File: config.mk
export PLATFORM = ihp-sg13g2
export DESIGN_NAME = uart_rx_param
export DESIGN_NICKNAME = d
export VERILOG_FILES = /design/src/rtl/uart_rx_param.sv
export SDC_FILE = /design/constraint.sdc
export NUM_CORES = 1
export LEC_CHECK = 0
export CORE_ASPECT_RATIO = 0.9
export CORE_MARGIN = 20
export CORE_UTILIZATION = 53
export DETAILED_ROUTE_END_ITERATION = 8
export DONT_BUFFER_PORTS = 1
export GPL_TIMING_DRIVEN = 0
export HOLD_SLACK_MARGIN = 0.03
export PLACE_DENSITY = 0.72
export SETUP_SLACK_MARGIN = 0.02
export SLEW_MARGIN = 5
export SYNTH_ARGS = -nofsm -noshare
export SYNTH_HDL_FRONTEND = slang
export SYNTH_SLANG_ARGS = --single-unit
File: constraint.sdc
create_clock -name clk -period 1.3 [get_ports clk]
set_input_delay 0.065 -clock clk [delete_from_list [all_inputs] [get_ports clk]]
set_output_delay 0.065 -clock clk [all_outputs]
set_load 0.05 [all_outputs]
File: src/rtl/uart_rx_param.sv
// Parameterised UART receiver with a 2-flop input synchronizer, optional
// parity, 1 or 2 stop bits and a single-entry valid/ready output holding register.
//
// state   | meaning
// IDLE    | line idle, waiting for rx_s to fall
// START   | half a bit in; confirm the start bit is still low
// DATA    | sampling DATA_BITS data bits mid-bit, LSB first
// PAR     | sampling the parity bit
// STOP    | sampling STOP_BITS stop bits; the last one completes the frame
// WAIT_HI | frame ended on a low stop bit; hold off until the line is high
module uart_rx_param #(
  parameter int HALF_PERIOD = 5,
  parameter int DATA_BITS   = 8,
  parameter int PARITY      = 0,
  parameter int STOP_BITS   = 1
) (
  input  logic                 clk,
  input  logic                 rst,
  input  logic                 rx,
  output logic [DATA_BITS-1:0] data,
  output logic                 valid,
  input  logic                 ready,
  output logic                 parity_err,
  output logic                 frame_err,
  output logic                 overrun
);

  localparam int CW = $clog2(2*HALF_PERIOD) + 1;
  // Bit counter needs at least 4 bits so a 9-bit word fits at small HALF_PERIOD.
  localparam int BW = (CW > 4) ? CW : 4;
  localparam logic [CW-1:0] HALF_LOAD = CW'(HALF_PERIOD - 1);
  localparam logic [CW-1:0] FULL_LOAD = CW'(2*HALF_PERIOD - 1);
  localparam logic [BW-1:0] LAST_DATA = BW'(DATA_BITS - 1);
  localparam logic [BW-1:0] LAST_STOP = BW'(STOP_BITS - 1);

  typedef enum logic [2:0] {
    IDLE    = 3'd0,
    START   = 3'd1,
    DATA    = 3'd2,
    PAR     = 3'd3,
    STOP    = 3'd4,
    WAIT_HI = 3'd5
  } state_t;

  state_t               state, state_nxt;
  logic                 rx_m, rx_s;
  logic [CW-1:0]        cnt;
  logic [BW-1:0]        bit_cnt;
  logic [DATA_BITS-1:0] shreg;
  logic                 par_acc, perr_acc, ferr_acc;
  logic                 sample, last_data, last_stop, complete;

  // Two-flop synchronizer; resets to the idle (high) line level.
  always_ff @(posedge clk or posedge rst) begin
    if (rst) begin
      rx_m <= 1'b1;
      rx_s <= 1'b1;
    end else begin
      rx_m <= rx;
      rx_s <= rx_m;
    end
  end

  // Sample strobes derived from the down-counter terminal count.
  always_comb begin
    sample    = (cnt == '0) && ((state == START) || (state == DATA) ||
                                (state == PAR)   || (state == STOP));
    last_data = (bit_cnt == LAST_DATA);
    last_stop = (bit_cnt == LAST_STOP);
    complete  = sample && (state == STOP) && last_stop;
  end

  // State register.
  always_ff @(posedge clk or posedge rst) begin
    if (rst) state <= IDLE;
    else     state <= state_nxt;
  end

  // Next-state logic.
  always_comb begin
    state_nxt = state;
    case (state)
      IDLE:    if (!rx_s) state_nxt = START;
      START:   if (sample) state_nxt = rx_s ? IDLE : DATA;
      DATA:    if (sample && last_data) state_nxt = (PARITY != 0) ? PAR : STOP;
      PAR:     if (sample) state_nxt = STOP;
      STOP:    if (complete) state_nxt = rx_s ? IDLE : WAIT_HI;
      WAIT_HI: if (rx_s) state_nxt = IDLE;
      default: state_nxt = IDLE;
    endcase
  end

  // Bit timing, shift register and per-frame error accumulation.
  always_ff @(posedge clk or posedge rst) begin
    if (rst) begin
      cnt      <= '0;
      bit_cnt  <= '0;
      shreg    <= '0;
      par_acc  <= 1'b0;
      perr_acc <= 1'b0;
      ferr_acc <= 1'b0;
    end else if ((state == IDLE) && !rx_s) begin
      cnt      <= HALF_LOAD;
      bit_cnt  <= '0;
      par_acc  <= 1'b0;
      perr_acc <= 1'b0;
      ferr_acc <= 1'b0;
    end else if (sample) begin
      cnt <= FULL_LOAD;
      case (state)
        DATA: begin
          shreg   <= {rx_s, shreg[DATA_BITS-1:1]};
          par_acc <= par_acc ^ rx_s;
          bit_cnt <= last_data ? '0 : bit_cnt + 1'b1;
        end
        PAR:     perr_acc <= (PARITY == 1) ? ~(par_acc ^ rx_s) : (par_acc ^ rx_s);
        STOP: begin
          ferr_acc <= ferr_acc | ~rx_s;
          bit_cnt  <= bit_cnt + 1'b1;
        end
        default: ;
      endcase
    end else if (cnt != '0) begin
      cnt <= cnt - 1'b1;
    end
  end

  // Output holding register: load on completion unless a held word is unconsumed.
  always_ff @(posedge clk or posedge rst) begin
    if (rst) begin
      data       <= '0;
      valid      <= 1'b0;
      parity_err <= 1'b0;
      frame_err  <= 1'b0;
      overrun    <= 1'b0;
    end else begin
      overrun <= 1'b0;
      if (complete) begin
        if (!valid || ready) begin
          data       <= shreg;
          parity_err <= perr_acc;
          frame_err  <= ferr_acc | ~rx_s;
          valid      <= 1'b1;
        end else begin
          overrun <= 1'b1;
        end
      end else if (valid && ready) begin
        valid <= 1'b0;
      end
    end
  end

endmodule

==> run_results.csv, run 1 <==
group,metric,value,unit
outcome,status,"complete, no violations",
detailed_routing,finalWirelength,4620,um
sta,post-route-min-period,1.22,ns
power,p_leak,141,nW
place,gp_congestion,0.473,
flow_run,maxCapViolCount,0,
worst_setup_path,path_cells,"buf_1 -> buf_1 -> xor2_1 -> nand4_1 -> buf_2 -> or3_1 -> a21oi_1",
cts,clk_latency,0.22,ns
finish,n_antenna_cell,0,
place,placed_cell_area,0.00314,sq mm
hold_path,min_path_cells,0,
power,vdd.ir_drop.worst,7.12,mV
finish,final_core_util,63.9,%
worst_setup_path,worstPathArrival,1.32,ns
sta,drv_fanout,0,
yosys,syn_area,0.00307,sq mm
sta,max-slew-margin-rel,75.3,%
worst_setup_path,cp_max_fo,8,
floorplanning,die_w,120,um
cts,cts_root_buf,"buf_4",
yosys,synth_top_area_cell,"dfrbpq_1",
worst_setup_path,timing.critical_path.mode_cell,"buf_1",
detailed_routing,dr_wl_metal3,2020,um
place,pre_cts_ws,-0.176,ns
floorplanning,dieHeight,112,um
yosys,synthTopCellsByArea,"dfrbpq_1 (61%), mux2_1 (10%), nand3_1 (2.7%)",
yosys,yosysMostFrequentCell,"dfrbpq_1",
worst_setup_path,crit_required,1.39,ns
sta,period_share,94.2,%
sta,finalClockSkew,0.00607,ns
global_routing,grt_pass1_vias,1249,
detailed_routing,postRouteAntennaNets,0,
yosys,syn_nets,154,
floorplanning,start_util,56.6,%
detailed_routing,dr.first_iter.drc_count,137,
yosys,ys_ff_latch,38,
floorplanning,io-pin-count,16,
power,power_per_cell_area,893,mW/mm^2
sta,setup_slack,0.0750,ns
detailed_routing,wl_metal4,124,um
yosys,synth.avg_cell_area,20.5,sq um
detailed_routing,via_count,1201,
yosys,synth_cells,150,
detailed_routing,routed_via_density,6.39,
finish,layout.cells.non_filler,188,
place,dp.cells,160,
detailed_routing,wl_per_cell,24.6,um
worst_setup_path,end_kind,"flip-flop",
sta,finalSetupViolCount,0,
cts,cts_max_path_buffers,2,
yosys,synth_cell_types,24,
detailed_routing,wl_metal2,2470,um
finish,fin_nets,192,
finish,design_area,0.00346,sq mm
hold_path,hp-class,"flip-flop to flip-flop",
yosys,synth_top_area_share,60.7,%
sta,whs,0.211,ns
detailed_routing,drc,0,
floorplanning,taps,0,
floorplanning,placementRows,18,
cts,cts_tree,"built",
floorplanning,core,0.00542,sq mm
global_routing,grt_max_degree,9,
yosys,yosys_warnings,1,
global_routing,grt_pass1_wl,7460,um
place,hpwl,3110,um
worst_setup_path,reg2reg_slack,0.08,ns
worst_setup_path,max_stage_delay,0.21,ns
power,totalPowerFinal,3.09,mW
worst_setup_path,crit_slowest_cell,"xor2_1",
finish,drive_above_1_share,12.2,%
cts,cts_inserted_buffers,9,
cts,htreeDepth,3,
sta,rsz0062_at_grt,"yes",
finish,syn_to_final_growth,12.8,%
yosys,synth_commonest_cells,"dfrbpq_1 (38), mux2_1 (17), nand2_1 (11)",
sta,slew_violations,0,
place,numPortBuffers,0,
global_routing,overflow,0,
sta,fin_tns_setup,0,ns
floorplanning,dieArea,0.0135,sq mm
global_routing,grt_use_total,5.07,%
finish,filler_cell_count,269,
sta,max_freq,816,MHz
cts,cts_sinks,38,
global_routing,antenna_found_initial,0,
yosys,synth-seq-area-share,60.7,%
worst_setup_path,r2r_cells,7,
sta,tightest_slew,0.619,ns
detailed_routing,firstDrtPassIters,4,
worst_setup_path,path_class,"flip-flop to flip-flop",
sta,hold_viol_final,0,
worst_setup_path,start_kind,"flip-flop",
yosys,synthFlopType,"dfrbpq_1",
cts,path_clk_slew,0.04,ns
-- registers in the layout (all words and copies together) (netlist names), 3 cells and up --
register	cells
shreg	8
data	8
bit_cnt	5
state	3
cnt	5
-- repair_timing --
item | CTS | global route
setup buffers | 4 | 11
hold buffers | 2 | 0
pin swaps | 2 | 6
endpoints found under the hold margin | 3 | 0
gates resized for setup | 3 | 8
gates cloned | 0 | 0
setup endpoints to repair | 16 | 19
-- metal layers --
metal | vias up | track usage (%) | share of wire [%]
Metal5 | - | 0 | 0
Metal4 | 0 | 0 | 2.7
Metal3 | 30 | 8.00 | 44
Metal2 | 539 | 12.9 | 54
Metal1 | 632 | - | -
-- worst max-delay path: cells and delay by family, from the launching register on --
family | cells | cell delay, ns
xor+xnor | 1 | 0.21
buf+inv | 3 | 0.38
simple gates | 2 | 0.26
flops | 1 | 0.18
compound gates | 1 | 0.07
-- layout by cell type (no fill, tap or decap), types with 2 or more instances in the layout --
cell / instances
buf_4: 10
buf_1: 24
nand2b_1: 6
nor2b_1: 4
dfrbpq_1: 33
nand2_1: 11
dlygate4sd3_1: 2
or3_1: 4
nor2_2: 2
nand4_1: 4
o21ai_1: 9
xor2_1: 3
nand3_1: 9
and2_1: 2
or4_1: 2
and3_1: 2
nor2_1: 6
nor3_1: 3
mux2_1: 17
dfrbpq_2: 5
a21oi_1: 8
buf_2: 3
nor4_2: 2
a21o_1: 2
nor4_1: 2
inv_1: 10
-- final cells by class --
class                           count  area (sq um)  area share (%)
Sequential cell                    38          1870            54.0
Timing Repair Buffer               27           236            6.81
Buffer                              4          36.3            1.05
Multi-Input combinational cell    100          1130            32.8
Clock inverter                      2          10.9           0.314
Inverter                            8          43.5            1.26
Clock buffer                        9           131            3.77
-- power breakdown --
group          switching (mW)  total [mW]  internal [mW]
clock network           0.251       0.509          0.258
registers               0.137        1.98           1.85
logic                   0.333       0.597          0.265
-- cell families (layout without fill, tap and decap cells) --
family          after synthesis  after routing  synth area share [%]
mux                          17             17                  10.1
flops                        38             38                  60.7
compound gates               20             20                  6.21
simple gates                 59             59                  18.6
xor+xnor                      4              4                  1.89
buf+inv                      12             50                  2.60
-- final timing paths --
check | startpoint | to
max | state[2] | bit_cnt[3]
max reg2reg | state[2] | bit_cnt[3]
min reg2reg | rx_m | rx_s
max in group asynchronous | rst | data[1]
min in group asynchronous | rst | shreg[6]
min | rx_m | rx_s
Power figures use the tool's default switching activity.
==> run 2, diff against run 1 <==
--- a/config.mk
+++ b/config.mk
@@ -5,14 +5,16 @@
 export SDC_FILE = /design/constraint.sdc
 export NUM_CORES = 1
 export LEC_CHECK = 0
+export CELL_PAD_IN_SITES_DETAIL_PLACEMENT = 0
+export CELL_PAD_IN_SITES_GLOBAL_PLACEMENT = 1
 export CORE_ASPECT_RATIO = 0.9
 export CORE_MARGIN = 20
-export CORE_UTILIZATION = 53
+export CORE_UTILIZATION = 50
 export DETAILED_ROUTE_END_ITERATION = 8
 export DONT_BUFFER_PORTS = 1
 export GPL_TIMING_DRIVEN = 0
 export HOLD_SLACK_MARGIN = 0.03
-export PLACE_DENSITY = 0.72
+export PLACE_DENSITY_LB_ADDON = 0.1
 export SETUP_SLACK_MARGIN = 0.02
 export SLEW_MARGIN = 5
 export SYNTH_ARGS = -nofsm -noshare
==> run 2 against run 1 <==
Utilization down 2.1 points. Sequential power is essentially flat. Combinational power fell by 1%. Fmax is 0.26% higher. Largest power group unchanged. Highest routed layer unchanged.
==> run_results.csv, run 2 (same netlist as run 1, synthesis figures left out) <==
group,metric,value,unit
detailed_routing,routed_via_density,6.48,
floorplanning,taps,0,
finish,final_core_util,61.8,%
worst_setup_path,cp_max_fo,8,
power,totalPowerFinal,3.08,mW
place,dp.cells,160,
worst_setup_path,reg2reg_slack,0.08,ns
floorplanning,core,0.00558,sq mm
sta,rsz0062_at_grt,"no",
detailed_routing,dr_wl_metal3,2230,um
global_routing,overflow,0,
cts,cts_sinks,38,
worst_setup_path,max_stage_delay,0.26,ns
sta,max-slew-margin-rel,77.6,%
floorplanning,dieArea,0.0140,sq mm
floorplanning,start_util,54.9,%
global_routing,grt_pass1_wl,7890,um
sta,fin_tns_setup,0,ns
detailed_routing,finalWirelength,4770,um
place,numPortBuffers,0,
worst_setup_path,r2r-start,"cnt[3]",
detailed_routing,dr.first_iter.drc_count,98,
hold_path,hp-class,"flip-flop to flip-flop",
sta,drv_fanout,0,
worst_setup_path,worstPathArrival,1.32,ns
global_routing,antenna_found_initial,0,
worst_setup_path,path_cells,"or4_1 -> nor4_2 -> nand4_1 -> buf_4 -> buf_8 -> mux2_1",
cts,cts_max_path_buffers,2,
worst_setup_path,path_class,"flip-flop to flip-flop",
finish,design_area,0.00345,sq mm
place,placed_cell_area,0.00314,sq mm
finish,fin_nets,190,
worst_setup_path,r2r_cells,6,
worst_setup_path,crit_slowest_cell,"or4_1",
worst_setup_path,end_kind,"flip-flop",
finish,final_cell_mix,"dfrbpq_1 (33), buf_1 (22), mux2_1 (17), nand2_1 (11)",
outcome,status,"complete, no violations",
sta,slew_violations,0,
global_routing,grt_use_total,5.22,%
finish,final_common_cell,"dfrbpq_1",
worst_setup_path,crit_required,1.40,ns
cts,htreeDepth,3,
cts,cts_tree,"built",
sta,max_freq,818,MHz
floorplanning,placementRows,18,
floorplanning,die_w,123,um
finish,largestRegisters,"data: 8 flops, shreg: 8 flops",
detailed_routing,firstDrtPassIters,4,
sta,period_share,94.0,%
worst_setup_path,start_kind,"flip-flop",
global_routing,grt_pass1_vias,1252,
detailed_routing,wl_per_cell,25.7,um
floorplanning,io-pin-count,16,
worst_setup_path,endpoint,"data[7]",
cts,cts_root_buf,"buf_4",
finish,drive_above_1_share,12.9,%
detailed_routing,wl_metal4,96,um
place,pre_cts_ws,-0.201,ns
sta,setup_slack,0.0782,ns
sta,hold_viol_final,0,
cts,clk_latency,0.22,ns
finish,n_antenna_cell,0,
finish,syn_to_final_growth,12.5,%
cts,path_clk_slew,0.04,ns
sta,post-route-min-period,1.22,ns
sta,whs,0.197,ns
worst_setup_path,r2r-end,"data[7]",
power,p_leak,153,nW
detailed_routing,via_count,1205,
flow_run,maxCapViolCount,0,
detailed_routing,wl_metal2,2450,um
cts,cts_inserted_buffers,9,
place,gp_congestion,0.499,
worst_setup_path,startpoint,"cnt[3]",
sta,tightest_slew,0.560,ns
finish,layout.cells.non_filler,186,
sta,finalClockSkew,0.00821,ns
sta,finalSetupViolCount,0,
power,power_per_cell_area,892,mW/mm^2
detailed_routing,postRouteAntennaNets,0,
power,vdd.ir_drop.worst,7.31,mV
global_routing,grt_max_degree,9,
place,hpwl,3490,um
detailed_routing,drc,0,
floorplanning,dieHeight,114,um
-- run 2: critical path, delay by kind of cell, from the launching register on --
kind / cells / cell delay (ns)
and+or+nand+nor: 3 / 0.55
muxes: 1 / 0.14
buffers and inverters: 2 / 0.21
DFF: 1 / 0.20
-- run 2: layer usage --
layer   track usage, %  part of all wire (%)
Metal2            12.8                    51
Metal3            8.68                    47
Metal4               0                   2.0
Metal5               0                     0
-- run 2: layout make-up --
type,count,area [sq um]
plain buffers,4,36.3
flip-flops and latches,38,1870
clock inverters,2,10.9
multi-input cells,100,1140
repair buffers,25,221
fillers,272,2130
inverters,8,43.5
clock buffers,9,131
-- run 2: worst min-delay path by stage --
stage	from	to	slack (ns)	cells past startpoint
after floorplan	rx	rx_m	0.12	1
after global placement	rx	rx_m	0.12	1
after detailed placement	rx	rx_m	0.12	1
after CTS	rx_m	rx_s	0.20	0
after global routing	rx_m	rx_s	0.20	0
final	rx_m	rx_s	0.20	0
-- run 2: power breakdown --
| group | internal, mW | switching, mW |
|---|---|---|
| Sequential | 1.85 | 0.128 |
| Combinational | 0.261 | 0.330 |
| Clock | 0.258 | 0.253 |
-- run 2: timing repair --
action                     CTS  global route
pin swaps                    3             7
setup buffers                1            12
resized for setup            3            10
setup endpoints to repair   16            21
hold buffers                 2             0
hold endpoints to repair     3             0
==> run 3, diff against run 2 <==
--- a/config.mk
+++ b/config.mk
@@ -14,6 +14,7 @@
 export DONT_BUFFER_PORTS = 1
 export GPL_TIMING_DRIVEN = 0
 export HOLD_SLACK_MARGIN = 0.03
+export MAX_ROUTING_LAYER = Metal4
 export PLACE_DENSITY_LB_ADDON = 0.1
 export SETUP_SLACK_MARGIN = 0.02
 export SLEW_MARGIN = 5
==> run 3 against run 2 <==
Total power about the same. Cell area unchanged. Cell count unchanged. Die area unchanged. Non-clock buffer count unchanged. Largest power group unchanged.
==> run_results.csv, run 3 (same netlist as run 1, synthesis figures left out) <==
group,metric,value,unit
power,vdd.ir_drop.worst,7.31,mV
flow_run,maxCapViolCount,0,
sta,drv_fanout,0,
worst_setup_path,cp_max_fo,8,
floorplanning,start_util,54.9,%
sta,finalClockSkew,0.00832,ns
cts,cts_root_buf,"buf_4",
hold_path,min_from,"rx_m",
sta,finalSetupViolCount,0,
power,p_leak,153,nW
power,power_per_cell_area,892,mW/mm^2
sta,slew_violations,0,
sta,post-route-min-period,1.22,ns
detailed_routing,drc,0,
finish,final_cell_mix,"dfrbpq_1 (33), buf_1 (22), mux2_1 (17), nand2_1 (11)",
place,gp_congestion,0.616,
detailed_routing,finalWirelength,4760,um
place,numPortBuffers,0,
worst_setup_path,r2r-start,"cnt[3]",
sta,rsz0062_at_grt,"no",
finish,final_common_cell,"dfrbpq_1",
worst_setup_path,path_class,"flip-flop to flip-flop",
global_routing,grt_use_total,7.36,%
floorplanning,io-pin-count,16,
sta,hold_viol_final,0,
detailed_routing,dr.first_iter.drc_count,72,
worst_setup_path,start_kind,"flip-flop",
finish,layout.cells.non_filler,186,
floorplanning,dieArea,0.0140,sq mm
detailed_routing,routed_via_density,6.55,
cts,htreeDepth,3,
cts,cts_max_path_buffers,2,
sta,period_share,93.9,%
cts,clk_latency,0.22,ns
sta,max_freq,819,MHz
outcome,status,"complete, no violations",
place,dp.cells,160,
global_routing,grt_pass1_wl,7910,um
floorplanning,placementRows,18,
global_routing,grt_max_degree,9,
floorplanning,taps,0,
finish,largestRegisters,"data: 8 flops, shreg: 8 flops",
hold_path,hp-class,"flip-flop to flip-flop",
sta,max-slew-margin-rel,77.6,%
global_routing,antenna_found_initial,0,
cts,path_clk_slew,0.04,ns
sta,tightest_slew,0.562,ns
cts,cts_sinks,38,
floorplanning,die_w,123,um
finish,syn_to_final_growth,12.5,%
finish,fin_nets,190,
worst_setup_path,crit_required,1.40,ns
power,totalPowerFinal,3.08,mW
worst_setup_path,end_kind,"flip-flop",
detailed_routing,wl_per_cell,25.6,um
cts,cts_tree,"built",
detailed_routing,via_count,1219,
detailed_routing,postRouteAntennaNets,0,
detailed_routing,firstDrtPassIters,4,
worst_setup_path,startpoint,"cnt[3]",
global_routing,grt_pass1_vias,1261,
finish,final_core_util,61.8,%
floorplanning,dieHeight,114,um
cts,cts_inserted_buffers,9,
finish,drive_above_1_share,12.9,%
global_routing,overflow,0,
place,hpwl,3490,um
floorplanning,core,0.00558,sq mm
finish,n_antenna_cell,0,
worst_setup_path,worstPathArrival,1.32,ns
[run 3: cell counts in the layout (fill, tap and decap cells not counted)]
No cell type changed its count.
[run 3: metal layers]
layer   part of all wire, %  GRT usage [%]  up-vias  wire (um)
Metal1                    -              -      632          -
Metal4                  2.2              0        0        107
Metal2                   51           12.9      559       2420
Metal5                    0              -        -          0
Metal3                   47           8.68       28       2240
[run 3: power by group]
group	switching, mW	internal [mW]
sequential	0.126	1.85
combinational	0.333	0.261
clock	0.252	0.258
total	0.711	2.37
[run 3: through the flow]
stage	instance area, sq um	TNS (ns)	worst slack, ns	hold slack [ns]
detailed placement	3140	-1.61	-0.201	0.120
global placement	3070	-0.000625	-0.000590	0.119
global route	3450	0	0.0113	0.204
floorplan	3070	0	0.135	0.116
CTS	3330	0	0.0200	0.197
finish	3450	0	0.0791	0.197
[run 3: worst max-delay path, cell delays in order, from the launching register on]
cell and delay, ns:
dfrbpq_2 0.20, or4_1 0.26, nor4_2 0.17, nand4_1 0.12, buf_4 0.12, buf_8 0.09, mux2_1 0.14
[run 3: cell type report]
class                           instances  area [sq um]
Buffer                                  4          36.3
Clock buffer                            9           131
Clock inverter                          2          10.9
Fill cell                             272          2130
Inverter                                8          43.5
Multi-Input combinational cell        100          1140
Sequential cell                        38          1870
Timing Repair Buffer                   25           221
[run 3: what timing repair did]
action | in CTS | in global routing
gates resized for setup | 3 | 10
setup endpoints to repair | 16 | 21
endpoints found under the hold margin | 3 | 0
pin swaps | 3 | 7
hold buffers | 2 | 0
setup buffers | 1 | 12
[run 3: final timing paths]
kind	slack, ns	depth (start not counted)	endpoint
worst max-delay path	0.08	6	data[7]
worst min-delay path	0.20	0	rx_s
worst max register to register	0.08	6	data[7]
worst min register to register	0.20	0	rx_s
max in group asynchronous	0.77	3	data[7]
min in group asynchronous	0.24	2	bit_cnt[0]
